`config.mk`:
```
export PLATFORM = asap7
export DESIGN_NAME = hazard_forward_ctrl
export DESIGN_NICKNAME = d
export VERILOG_FILES = /design/src/rtl/hazard_forward_ctrl.sv
export SDC_FILE = /design/constraint.sdc
export NUM_CORES = 1
export LEC_CHECK = 0
export BUFFER_PORTS_ARGS = -buffer_cell BUFx2_ASAP7_75t_R
export CAP_MARGIN = 20
export CORE_UTILIZATION = 45
export CORNER = BC
export DETAILED_ROUTE_END_ITERATION = 8
export GPL_TIMING_DRIVEN = 0
export MAX_ROUTING_LAYER = M5
export PLACE_DENSITY = 0.75
export SETUP_SLACK_MARGIN = 2.0
export SLEW_MARGIN = 20
export SYNTH_ARGS = -nofsm -noshare
export SYNTH_HDL_FRONTEND = slang
export SYNTH_SLANG_ARGS = --single-unit
```
`constraint.sdc`:
```
# times in ps, capacitances in fF
create_clock -name clk -period 250 [get_ports clk]
set_input_delay 50 -clock clk [delete_from_list [all_inputs] [get_ports clk]]
set_output_delay 50 -clock clk [all_outputs]
set_load 1 [all_outputs]
```
`src/rtl/hazard_forward_ctrl.sv`:
```
// Forwarding and load-use hazard controller beside the ID stage. Keeps its own pipeline of
// in-flight destination tags and decodes per-source forward selects, stall and a stall counter.
module hazard_forward_ctrl #(
   parameter int AW         = 5,
   parameter int NUM_SRC    = 2,
   parameter int FWD_DEPTH  = 3,
   parameter int LOAD_READY = 2,
   parameter int SW         = $clog2(FWD_DEPTH + 1)
) (
   input  logic                  clk,
   input  logic                  reset,
   input  logic                  id_valid,
   input  logic [NUM_SRC*AW-1:0] id_src_addr,
   input  logic [NUM_SRC-1:0]    id_src_used,
   input  logic [AW-1:0]         id_dst_addr,
   input  logic                  id_regwr,
   input  logic                  id_is_load,
   input  logic                  id_flush,
   input  logic                  pipe_hold,
   output logic [NUM_SRC*SW-1:0] fwd_sel,
   output logic                  stall,
   output logic [15:0]           stall_count
);

   // Tag stage k describes the instruction whose result is on stage k's result bus.
   logic [FWD_DEPTH:1] tag_v;
   logic [FWD_DEPTH:1] tag_ld;
   logic [AW-1:0]      tag_addr [1:FWD_DEPTH];

   logic [FWD_DEPTH:1] match [NUM_SRC];
   logic [NUM_SRC-1:0] src_hazard;
   logic               issue;
   logic               advance;

   assign advance = !pipe_hold;
   assign issue   = id_valid && !id_flush && !stall && id_regwr && (id_dst_addr != '0);

   always_comb begin
      for (int i = 0; i < NUM_SRC; i++) begin
         match[i] = '0;
         for (int k = 1; k <= FWD_DEPTH; k++) begin
            match[i][k] = id_src_used[i] && tag_v[k]
                          && (tag_addr[k] == id_src_addr[i*AW +: AW])
                          && (id_src_addr[i*AW +: AW] != '0);
         end
      end
   end

   // Oldest-to-youngest scan: the last hit written is the youngest producer.
   always_comb begin
      // NOTE: outputs get defaults before the scan so no path leaves them unassigned (no latch).
      fwd_sel    = '0;
      src_hazard = '0;
      for (int i = 0; i < NUM_SRC; i++) begin
         for (int k = FWD_DEPTH; k >= 1; k--) begin
            if (match[i][k]) begin
               fwd_sel[i*SW +: SW] = SW'(k);
               src_hazard[i]       = tag_ld[k] && (k < LOAD_READY);
            end
         end
      end
   end

   assign stall = id_valid && !id_flush && (|src_hazard);

   always_ff @(posedge clk) begin
      // NOTE: state uses non-blocking assignments so each stage shifts in its neighbour's pre-edge value.
      if (reset) begin
         tag_v <= '0;
      end else if (advance) begin
         tag_v[1] <= issue;
         for (int k = 2; k <= FWD_DEPTH; k++) begin
            tag_v[k] <= tag_v[k-1];
         end
      end
   end

   // NOTE: address and load fields are meaningless unless tag_v is set, so they carry no reset.
   always_ff @(posedge clk) begin
      if (advance) begin
         tag_addr[1] <= id_dst_addr;
         tag_ld[1]   <= id_is_load;
         for (int k = 2; k <= FWD_DEPTH; k++) begin
            tag_addr[k] <= tag_addr[k-1];
            tag_ld[k]   <= tag_ld[k-1];
         end
      end
   end

   always_ff @(posedge clk) begin
      if (reset) begin
         stall_count <= '0;
      end else if (stall && advance && (stall_count != 16'hFFFF)) begin
         stall_count <= stall_count + 16'd1;
      end
   end

endmodule

```
; ---- Word level (Yosys, flattened, before mapping)
; Memory sizes are Yosys's and may differ from the RTL's.
; Index checks and enable logic that the tools add are counted.
; W data, S select, Z words.
[word_totals]
ff_bits = 20
mem_bits_rw = 15
in_bits = 24
out_inout_bits = 21
elab_cells = 53
memories = 1
[memory_table]
columns = name, words, word_bits, read_ports, rd_ports_with_merged_regs, write_ports, line
row1 = tag_addr, 3, 5, 3, 0, 3, 28  ; logic [AW-1:0] tag_addr [1:FWD_DEPTH];
[classes]
n_addsub = 1
n_eq_ne = 7
n_mux = 9
n_reduce_logical = 32
[op_table]
columns = operator, n
row1 = $eq A5 B5 Y1, 6
row2 = $logic_and A1 B1 Y1, 25
row3 = $add A16 B1 Y16 const B, 1
row4 = $ne A16 B16 Y1 const B, 1
row5 = $reduce_bool A5 Y1, 3
row6 = $mux W2, 6
row7 = $logic_not A1 Y1, 3
row8 = $mux W1, 3
row9 = $reduce_or A2 Y1, 1

; ---- Depth between registers and ports, before layout
; Gate-level depths: netlist (run 1).
[logic_depth]
depth_word = 10
depth_mapped = 7
mapped_depth_nobuf = 6

; ---- Worst setup path before layout (run 1)
; Ideal clock, no wire load.
[synth_path]
path_kind = in2reg
start = input port id_src_addr[5]
end = register stall_count[10]
setup_time_ps = 15.2
arrival_time_ps = 214.6
required_ps = 234.8
slack_ps = 20.2
stages = 7
path_buffers = 1
cell_sequence = XNOR2x2 OR4x1 OR4x2 AOI211x1 BUFx6f AO31x2 AND3x2
[synth_via]
elab_chain_cells = 8
word_cells_on_any_way = 9
classes_between = eq/ne (1) / mux (1) / reduce/logical (7)
[synth_rtl]
columns = element, line
row1 = "start, declared", 13  ; input logic [NUM_SRC*AW-1:0] id_src_addr,
row2 = $eq A5 B5 Y1, 43  ; && (tag_addr[k] == id_src_addr[i*AW +: AW])
row3 = $logic_and A1 B1 Y1, 43
row4 = $logic_and A1 B1 Y1 (*), 44  ; && (id_src_addr[i*AW +: AW] != '0);
row5 = $mux W1 (*), 56  ; if (match[i][k]) begin
row6 = $reduce_or A2 Y1 (*), 64  ; assign stall = id_valid && !id_flush && (|src_hazard);
row7 = $logic_and A1 B1 Y1 (*), 64
row8 = $logic_and A1 B1 Y1 (*) (2 in series), 93  ; end else if (stall && advance && (stall_count != 16'hFFFF)) begin
row9 = "end signal, assigned", 94  ; stall_count <= stall_count + 16'd1;
row10 = "end, declared", 22  ; output logic [15:0] stall_count
; Mark *: on every way between the ends. The rest lies on a longest branch, timed or not.
; A chain may end at the register's enable or synchronous reset.

==> impl_results.md, run 1 <==
- Run status: finished with violations
- Failing checks: negative setup slack
- Yosys cell types: 32
- Relative slew slack: 0.867
- Total placed cells including tap cells: 334
- Global-route total usage across every layer: 0.0944
- Quantity of hold-fixing buffers added after cts: 0
- DRT antenna net count: 0
- Last weighted congestion value of the routability-driven placer: 0.578
- Number of cells produced by synthesis: 230
- Total length of routed wires: 590 um
- Avg WL per Cell: 1.69 um
- Post-synthesis instance area: 30.4 sq um
- Clock group share of total power: 0.268
- Area share of the leading cell type in the synthesized netlist: 0.336
- Buffer cell driving the clock tree root: BUFx2
- Setup total negative slack: -66.1 ps
- Reported leakage power: 25.0 nW
- Clock tree from TritonCTS: built
- Final critical-path share of the clock period: 1.07
- Net switching share of the total power: 0.264
- Final Hold Fails: 0
- Port Buf Inserts: 44
- Post-Synthesis Net Count: 254
- Critical path launch point type: flop
- Area of combinational cells with multiple inputs: 18.1 sq um
- Areal power density over the cells: 12400 mW/mm^2
- Chip width: 10.2 um
- Sequential standard cell area: 10.2 sq um
- Largest cells by area after synthesis: DFFHQNx1 (34%), XOR2x2 (9.5%), XNOR2x2 (5.3%)
- # DRC: 0
- Measured slew at the worst slew-check pin: 42.6 ps
- Diodes inserted: 0
- Power after layout: 0.000457 W
- Via count of the first global-routing pass: 2085
- Post-Route Utilization: 0.557
- Library cell with the largest summed area after synthesis: DFFHQNx1
- Number of max-cap violations: 0
- Worst path arrival time: 218 ps
- Largest clock skew in the final design: 2.93 ps
- Switching power summed over all nets: 0.000121 W
- Overall die height: 10.2 um
- Gr ovfl total: 0
- Maximum resistive drop on vdd: 2670 uV
- Via-to-Cell Ratio: 6.35
- Share of final-layout standard cells stronger than drive strength 1: 0.491
- Category of the most critical setup path: flop to output port
- Area added between synthesis and finish: 21.2%
- Maximum net fanout on the critical path: 3
- Peak clock frequency supported by timing: 3740 MHz
- Die Outline Area: 104 sq um
- Comb pwr share: 0.210
- Data required time at the worst endpoint: 200 ps
- Most common flop cell mapped by yosys: DFFHQNx1
- Total length of routed M4 wires: 48 um
- Pin count of the biggest net entering global routing: 11
- Final number of setup-violating endpoints: 5
- Clock tree buffer depth: 2
- Kind of path behind the tightest hold check: input pin to flop
- Category of the worst setup path capture point: output port
- Fill cells: 344
- Synth top cells by count: DFFHQNx1 (35), INVx1 (32), XOR2x2 (18)
- Initial standard-cell utilization of the core: 0.460
- Initial DRT Pass Iterations: 2
- I/O pin total: 45
- Reg power frac: 0.522
- Clock H-tree levels: 2
- Net total in the final layout: 312
- Async set-reset flop share out of synthesis: 0
- Count of yosys warnings during synthesis: 2
- Pre-CTS setup slack: -12.7 ps
- Clock input transition at the sequential cells of the worst setup and hold paths: 24 ps
- Detailed-placement wirelength estimate: 464 um
- Clk sinks: 35
- Clock latency at the later pin of the worst-skew pair: 38 ps
- Leading cell type by number of instances after synthesis: DFFHQNx1
- Site row count: 30
- Register area share after synthesis: 0.336
- First DRT Iteration DRCs: 66
- Time the final worst path needs with I/O delays and setup: 268 ps
- M2 routed wirelength after detailed routing: 251 um
- Post-Layout Cell Count: 349
- Clock buffer count from CTS: 5
- RSZ-0062 raised after global routing: yes
- Core ar.: 66.0 sq um
- Final-report max-slew violation count: 0
- Least setup slack across all paths after layout: -17.6 ps
- Vias post-DR: 2217
- Power Internal: 0.000336 W
- M3 wire len: 261 um
- Global-route wire length before repair: 946 um
- Register bit count reported by yosys: 35
- Post-synthesis average cell area: 0.132 sq um
==> registers in the layout, indices dropped and copies added (netlist names) <==
name / count
stall_count: 16
tag_addr: 15
tag_v: 3
tag_ld: 1
==> through the flow <==
step	area, sq um	hold slack [ps]
5_1_grt	36.8	19.9
2_1_floorplan	30.4	33.8
3_5_place_dp	35.3	35.4
6_report	36.8	21.2
3_3_place_gp	35.3	35.0
4_1_cts	36.6	20.5
==> kinds of logic after synthesis <==
kind of cell           share of synthesized area
AND/OR/NAND/NOR                            0.247
XOR/XNOR                                   0.148
buffers and inverters                     0.0677
AO/OA/AOI/OAI                              0.201
flip-flops                                 0.336
==> cells in the final DEF (no fill, tap or decap) <==
| cell type | synthesis | final |
|---|---|---|
| BUFx2 | 5 | 50 |
| DFFHQNx1 | 35 | 35 |
| INVx1 | 32 | 32 |
| XOR2x2 | 18 | 18 |
| AND2x2 | 14 | 14 |
| AO21x1 | 13 | 13 |
| NAND2x1 | 11 | 11 |
| OA21x2 | 11 | 11 |
| XNOR2x2 | 10 | 10 |
| BUFx3 | 0 | 10 |
| AND4x1 | 7 | 7 |
| OR4x1 | 7 | 7 |
| OA211x2 | 7 | 7 |
| AOI21x1 | 7 | 7 |
| OAI21x1 | 6 | 6 |
| OR3x1 | 6 | 6 |
| NOR2x1 | 6 | 6 |
| AND3x1 | 6 | 6 |
| OR5x1 | 5 | 5 |
| OR4x2 | 4 | 4 |
| BUFx6f | 2 | 4 |
| OR2x2 | 3 | 3 |
| AOI211x1 | 3 | 3 |
| AO31x2 | 2 | 2 |
| AND5x1 | 2 | 2 |
| BUFx4f | 0 | 2 |
| AOI22x1 | 1 | 1 |
| OR5x2 | 1 | 1 |
| OR3x2 | 1 | 1 |
| NOR3x2 | 1 | 1 |
| AO211x2 | 1 | 1 |
| AND3x2 | 1 | 1 |
| AO33x2 | 1 | 1 |
| OR3x4 | 1 | 1 |
==> cell type report <==
| type | instances | share of cell area |
|---|---|---|
| inverters | 32 | 0.0380 |
| repair buffers | 51 | 0.109 |
| plain buffers | 7 | 0.0178 |
| well taps | 60 | 0.0476 |
| multi-input cells | 156 | 0.492 |
| flip-flops and latches | 35 | 0.277 |
| clock buffers | 8 | 0.0182 |
==> metal layers <==
| layer | global-route usage | vias up | part of all wire |
|---|---|---|---|
| M3 | 0.131 | 126 | 0.44 |
| M6 | - | 0 | 0 |
| M1 | - | 911 | - |
| M2 | 0.176 | 1151 | 0.43 |
| M4 | 0.0228 | 29 | 0.081 |
| M7 | - | - | 0 |
| M5 | 0.0263 | 0 | 0.049 |
==> power groups by stage <==
| stage | clock network [W] | registers, W | logic (W) |
|---|---|---|---|
| floorplan | 0 | 0.000245 | 0.0000768 |
| global placement | 0 | 0.000247 | 0.0000950 |
| detailed placement | 0 | 0.000247 | 0.0000958 |
| CTS | 0.000125 | 0.000239 | 0.0000961 |
| global route | 0.000130 | 0.000240 | 0.0000998 |
| finish | 0.000122 | 0.000239 | 0.0000961 |
==> path summary, 6_finish.rpt <==
kind,start,to,slack [ps],depth (start not counted)
setup / recovery,tag_addr[0][5],stall,-18,6
hold / removal,reset,stall_count[5],21,2
setup reg to reg,tag_addr[0][5],stall_count[10],8,8
hold reg to reg,tag_ld[1],tag_ld[1],36,1
==> what timing repair did <==
action / 4_1_cts / 5_1_grt
cloned: 0 / 0
setup buffers: 5 / 2
gates resized for setup: 6 / 0
pin swaps: 11 / 9
setup endpoints to repair: 5 / 11
==> worst max-delay path, stage by stage (launching register included) <==
cell	delay [ps]
DFFHQNx1	48
XNOR2x2	27
OR4x1	26
OR4x2	36
AO21x1	21
INVx1	8
BUFx3	13
Note: power is estimated with default switching activity, not from simulation.
==> inputs of run 2 (changes only) <==
Settings changed: CTS_CLUSTER_DIAMETER set to 8, SETUP_SLACK_MARGIN 2.0 to 40.0, SKIP_LAST_GASP set to 1.
==> impl_results.md, run 2 (synthesized netlist as in run 1, its figures left out) <==
- Run status: finished with violations
- Failing checks: negative setup slack
- Commonest cells after routing, fill and taps aside: BUFx2 (53), DFFHQNx1 (35), INVx1 (32), XOR2x2 (18), AND2x2 (14)
- Reported leakage power: 26.0 nW (+4.1%)
- Quantity of hold-fixing buffers added after cts: 0 (unchanged)
- Number of max-cap violations: 0 (unchanged)
- Least setup slack across all paths after layout: -16.1 ps (+1.43 ps)
- Worst-path cell with the longest stage delay: DFFHQNx1
- Site row count: 30 (unchanged)
- I/O pin total: 45 (unchanged)
- Clk sinks: 35 (unchanged)
- Largest register FFs: 16 (unchanged)
- Avg WL per Cell: 1.70 um (+0.48%)
- Initial DRT Pass Iterations: 3 (+1)
- Maximum resistive drop on vdd: 2520 uV (-5.7%)
- Clock tree from TritonCTS: built
- Fill cells: 375 (+9.0%)
- Post-Layout Cell Count: 355 (+1.7%)
- DRT antenna net count: 0 (unchanged)
- Time the final worst path needs with I/O delays and setup: 266 ps (-1.43 ps)
- Detailed-placement wirelength estimate: 465 um (+0.11%)
- Instance area at placement: 35.3 sq um (unchanged)
- Buffer cell driving the clock tree root: BUFx2
- Maximum net fanout on the critical path: 3 (unchanged)
- Chip width: 10.2 um (unchanged)
- Relative slew slack: 0.867 (about the same)
- Die Outline Area: 104 sq um (unchanged)
- Peak clock frequency supported by timing: 3760 MHz (+0.54%)
- Global-route wire length before repair: 970 um (+2.5%)
- Clock buffer count from CTS: 5 (unchanged)
- Final critical-path share of the clock period: 1.06 (-0.00571)
- Total length of routed wires: 603 um (+2.2%)
- Share of final-layout standard cells stronger than drive strength 1: 0.502 (+0.0103)
- Via-to-Cell Ratio: 6.53 (+2.8%)
- Kind of cell with the highest combined delay on the critical path: simple AND/OR/NAND/NOR gates
- Final Hold Fails: 0 (unchanged)
- Setup total negative slack: -67.9 ps (-1.79 ps)
- Kind of path behind the tightest hold check: input pin to flop
- Overall die height: 10.2 um (unchanged)
- Worst Hold Path Cells: 3 (+1)
- Global-route total usage across every layer: 0.0964 (+0.00201)
- Largest clock skew in the final design: 3.34 ps (+0.415 ps)
- Instance count on the critical path: 6 (unchanged)
- Clock latency at the later pin of the worst-skew pair: 39 ps (about the same)
- Maximum cell stage delay along the critical path: 48 ps (about the same)
- Data required time at the worst endpoint: 200 ps (about the same)
- Gr ovfl total: 0 (unchanged)
- Area added between synthesis and finish: 23.1%
- Via count of the first global-routing pass: 2257 (+8.2%)
- Pin count of the biggest net entering global routing: 11 (unchanged)
- First DRT Iteration DRCs: 23 (-65%)
- Worst Path Buf+Inv: 2 (unchanged)
- Top flop regs: stall_count: 16 flops, tag_addr: 15 flops, tag_v: 3 flops
- Final-report max-slew violation count: 0 (unchanged)
- Post-Route Utilization: 0.566 (+0.00905)
- Most common cell after layout, fill and taps aside: BUFx2
- Critical path cell sequence: XNOR2x2 -> OR4x1 -> OR4x2 -> AO21x1 -> INVx1 -> BUFx3
- Clock H-tree levels: 2 (unchanged)
- Logic depth of the worst register-to-register path: 9 (+1)
- RSZ-0062 raised after global routing: yes
- Category of the worst setup path capture point: output port
- Areal power density over the cells: 12300 mW/mm^2 (-1.0%)
- Last weighted congestion value of the routability-driven placer: 0.619 (+7.0%)
- Final cell area excluding filler cells: 37.4 sq um (+1.6%)
- Total placed cells including tap cells: 334 (unchanged)
- Category of the most critical setup path: flop to output port
- Port Buf Inserts: 44 (unchanged)
- Initial standard-cell utilization of the core: 0.460 (unchanged)
- Sequential standard cell area: 10.2 sq um (unchanged)
- Diodes inserted: 0 (unchanged)
- Core ar.: 66.0 sq um (unchanged)
- Area of combinational cells with multiple inputs: 18.1 sq um (unchanged)
- Clock input transition at the sequential cells of the worst setup and hold paths: 24 ps (about the same)
- Largest reg by FF count: stall_count
- Vias post-DR: 2318 (+4.6%)
- Final number of setup-violating endpoints: 5 (unchanged)
- Measured slew at the worst slew-check pin: 42.7 ps (+0.0697 ps)
- Worst path arrival time: 216 ps (about the same)
- Net total in the final layout: 318 (+1.9%)
- Clock tree buffer depth: 2 (unchanged)
- Critical path launch point type: flop
- # DRC: 0 (unchanged)
==> run 2: worst min-delay path: stages <==
cell,delay [ps]
BUFx2,11
NAND2x1,7
OAI21x1,5
==> run 2: stage by stage <==
| stage | total power [W] | worst slack [ps] | hold WS [ps] |
|---|---|---|---|
| after global placement | 0.000342 | -10.9 | 35.0 |
| final | 0.000460 | -16.1 | 20.8 |
| after detailed placement | 0.000343 | -11.2 | 35.2 |
| after CTS | 0.000461 | -18.2 | 20.2 |
| after floorplan | 0.000322 | 20.7 | 33.8 |
| after global routing | 0.000471 | -23.6 | 19.4 |
==> run 2: repair_timing <==
item / CTS / global route
setup buffers: 10 / 2
endpoints found under the setup margin: 21 / 21
pin swaps: 14 / 2
resized for setup: 5 / 2
gates cloned: 1 / 0
==> run 2: cell type report <==
cell class                 instances  share of cell area
tap                               60              0.0468
inverter                          32              0.0374
clock buffer                       8              0.0179
multi-input combinational        156               0.484
timing repair buffer              57               0.123
sequential                        35               0.273
buffer                             7              0.0176
==> run 2: power breakdown <==
group / internal (W) / leakage [nW] / switching, W / total [W]
clock: 0.0000512 / 0.435 / 0.0000733 / 0.000124
combinational: 0.0000620 / 20.0 / 0.0000343 / 0.0000963
sequential: 0.000223 / 5.53 / 0.0000159 / 0.000239
==> run 2: layer usage <==
metal,track usage,share of wire,wire [um]
M6,-,0,0
M2,0.169,0.41,250
M5,0.0254,0.043,26
M4,0.0244,0.078,47
M3,0.143,0.46,278
M7,-,0,0
==> run 2: final timing paths <==
kind	to	from	slack (ps)
worst min register to register	tag_ld[1]	tag_ld[1]	36
worst min-delay path	tag_ld[1]	id_is_load	21
worst max-delay path	stall	tag_addr[0][9]	-16
worst max register to register	stall_count[10]	tag_addr[0][9]	2
==> inputs of run 3 (changes only) <==
--- a/constraint.sdc
+++ b/constraint.sdc
@@ -4,2 +4,2 @@
 set_output_delay 50 -clock clk [all_outputs]
-set_load 1 [all_outputs]
+set_load 2 [all_outputs]
==> impl_results.md, run 3 (synthesized netlist as in run 1, its figures left out) <==
- Worst path arrival time: 220 ps (+4 ps)
- Final critical-path share of the clock period: 1.08 (+0.0168)
- I/O pin total: 45 (unchanged)
- First DRT Iteration DRCs: 41 (+78%)
- # DRC: 0 (unchanged)
- Initial DRT Pass Iterations: 3 (unchanged)
- Overall die height: 10.2 um (unchanged)
- Category of the most critical setup path: flop to output port
- Min Hold Slack: 20.5 ps (-0.281 ps)
- Data required time at the worst endpoint: 200 ps (about the same)
- Vias post-DR: 2273 (-1.9%)
- Final cell area excluding filler cells: 38.5 sq um (+3.0%)
- Maximum net fanout on the critical path: 3 (unchanged)
- Time the final worst path needs with I/O delays and setup: 270 ps (+4.21 ps)
- Core ar.: 66.0 sq um (unchanged)
- Gr ovfl total: 0 (unchanged)
- Top flop regs: stall_count: 16 flops, tag_addr: 15 flops, tag_v: 3 flops
- Clock tree buffer depth: 2 (unchanged)
- Clock input transition at the sequential cells of the worst setup and hold paths: 25 ps (+2 ps)
- Failing checks: negative setup slack
- Startpoint of the worst-slack reg-to-reg timing path: tag_addr[0][9]
- Via-to-Cell Ratio: 6.28 (-3.8%)
- Sequential standard cell area: 10.2 sq um (unchanged)
- Port Buf Inserts: 44 (unchanged)
- Chip width: 10.2 um (unchanged)
- Worst Hold Path Cells: 3 (unchanged)
- Measured slew at the worst slew-check pin: 47.0 ps (+4.29 ps)
- Fill cells: 341 (-9.1%)
- Clock H-tree levels: 2 (unchanged)
- Clk sinks: 35 (unchanged)
- Number of max-cap violations: 0 (unchanged)
- Origin of the worst min-delay path: id_is_load
- Total length of routed M4 wires: 43 um (-8.5%)
- Pin count of the biggest net entering global routing: 12 (+1)
- Net total in the final layout: 325 (+2.2%)
- Via count of the first global-routing pass: 2207 (-2.2%)
- Site row count: 30 (unchanged)
- Buffer cell driving the clock tree root: BUFx2
- Clock latency at the later pin of the worst-skew pair: 39 ps (about the same)
- RSZ-0062 raised after global routing: yes
- Least setup slack across all paths after layout: -20.4 ps (-4.21 ps)
- Last weighted congestion value of the routability-driven placer: 0.626 (+1.1%)
- M3 wire len: 283 um (+1.8%)
- Final number of setup-violating endpoints: 7 (+2)
- Global-route total usage across every layer: 0.0956 (-0.000845)
- Total length of routed wires: 614 um (+1.8%)
- Topmost layer with routed signal wires: M5
- Final-report max-slew violation count: 0 (unchanged)
- Avg WL per Cell: 1.70 um (-0.14%)
- Areal power density over the cells: 13600 mW/mm^2 (+11%)
- Area of combinational cells with multiple inputs: 18.1 sq um (about the same)
- Global-route wire length before repair: 960 um (-1.0%)
- Run status: finished with violations
- Largest reg by FF count: stall_count
- Instance area at placement: 35.3 sq um (unchanged)
- Diodes inserted: 0 (unchanged)
- Detailed-placement wirelength estimate: 469 um (+0.80%)
- Pre-CTS setup slack: -10.5 ps (+0.700 ps)
- Peak clock frequency supported by timing: 3700 MHz (-1.6%)
- Clock tree from TritonCTS: built
- Largest register FFs: 16 (unchanged)
- DRT antenna net count: 0 (unchanged)
- Kind of path behind the tightest hold check: input pin to flop
- Maximum resistive drop on vdd: 3960 uV (+57%)
- Final Hold Fails: 0 (unchanged)
- Area added between synthesis and finish: 26.8%
- M2 routed wirelength after detailed routing: 253 um (+1.2%)
- Largest clock skew in the final design: 3.69 ps (+0.342 ps)
- Reported leakage power: 27.5 nW (+5.9%)
- Commonest cells after routing, fill and taps aside: BUFx2 (50), DFFHQNx1 (35), INVx1 (32), BUFx3 (21), XOR2x2 (18)
- Critical path launch point type: flop
- Share of final-layout standard cells stronger than drive strength 1: 0.517 (+0.0149)
- Category of the worst setup path capture point: output port
- Logic depth of the worst register-to-register path: 9 (unchanged)
- Endpoint with the worst hold slack: tag_ld[1]
- Setup slack of the worst register-to-register path: -3 ps (-4 ps)
- Relative slew slack: 0.853 (-0.0134)
- Initial standard-cell utilization of the core: 0.460 (unchanged)
- Clock buffer count from CTS: 5 (unchanged)
- Die Outline Area: 104 sq um (unchanged)
- Endpoint of the most critical register-to-register path: stall_count[10]
- Most common cell after layout, fill and taps aside: BUFx2
## run 3: cell types whose count changed in the layout (fill, tap and decap cells not counted)
cell	before	now
BUFx3	11	21
BUFx2	53	50
BUFx4f	2	0
AO21x1	13	12
AO21x2	0	1
BUFx12	0	1
BUFx24	0	1
## run 3: worst max-delay path by stage
stage / cells past startpoint / slack, ps / endpoint / from
floorplan: 7 / 21 / stall_count[10] / id_src_addr[9]
global route: 6 / -27 / stall / tag_addr[0][8]
detailed placement: 8 / -10 / stall_count[10] / id_src_addr[0]
global placement: 8 / -11 / stall_count[10] / id_src_addr[9]
CTS: 6 / -21 / stall / tag_addr[0][5]
finish: 6 / -20 / stall / tag_addr[0][9]
## run 3: timing repair
action,4_1_cts,5_1_grt
gates resized for setup,7,5
endpoints found under the setup margin,21,21
gates cloned,1,1
hold endpoints to repair,0,0
hold buffers,0,0
pin swaps,10,23
setup buffers,11,7
## run 3: stage by stage
stage	setup TNS, ps	instances	total power (W)	utilization
after floorplan	0	230	0.000322	-
after global placement	-57.6	334	0.000342	0.535
after detailed placement	-53.0	334	0.000343	0.535
after CTS	-82.1	354	0.000523	0.570
after global routing	-165	362	0.000536	0.583
final	-83.7	362	0.000524	0.583
## run 3: critical path, cell delays in order (launching register included)
cell      delay, ps
DFFHQNx1         48
XNOR2x2          27
OR4x1            26
OR4x2            36
AO21x2           23
INVx1             7
BUFx3            13
## run 3: final cells by class
| class | instances | share of cell area |
|---|---|---|
| clock buffers | 8 | 0.0288 |
| flip-flops and latches | 35 | 0.265 |
| plain buffers | 7 | 0.0170 |
| repair buffers | 64 | 0.137 |
| multi-input cells | 156 | 0.470 |
| well taps | 60 | 0.0455 |
| inverters | 32 | 0.0364 |
## run 3: where the power goes
| part | internal, W | switching, W |
|---|---|---|
| combinational | 0.0000627 | 0.0000342 |
| sequential | 0.000223 | 0.0000157 |
| clock | 0.000112 | 0.0000758 |
| total | 0.000398 | 0.000126 |
## run 3: layer usage
layer	vias to the layer above	global-route usage
M1	936	-
M2	1183	0.172
M3	123	0.137
M4	31	0.0232
M5	0	0.0271
M6	0	-
M7	-	-
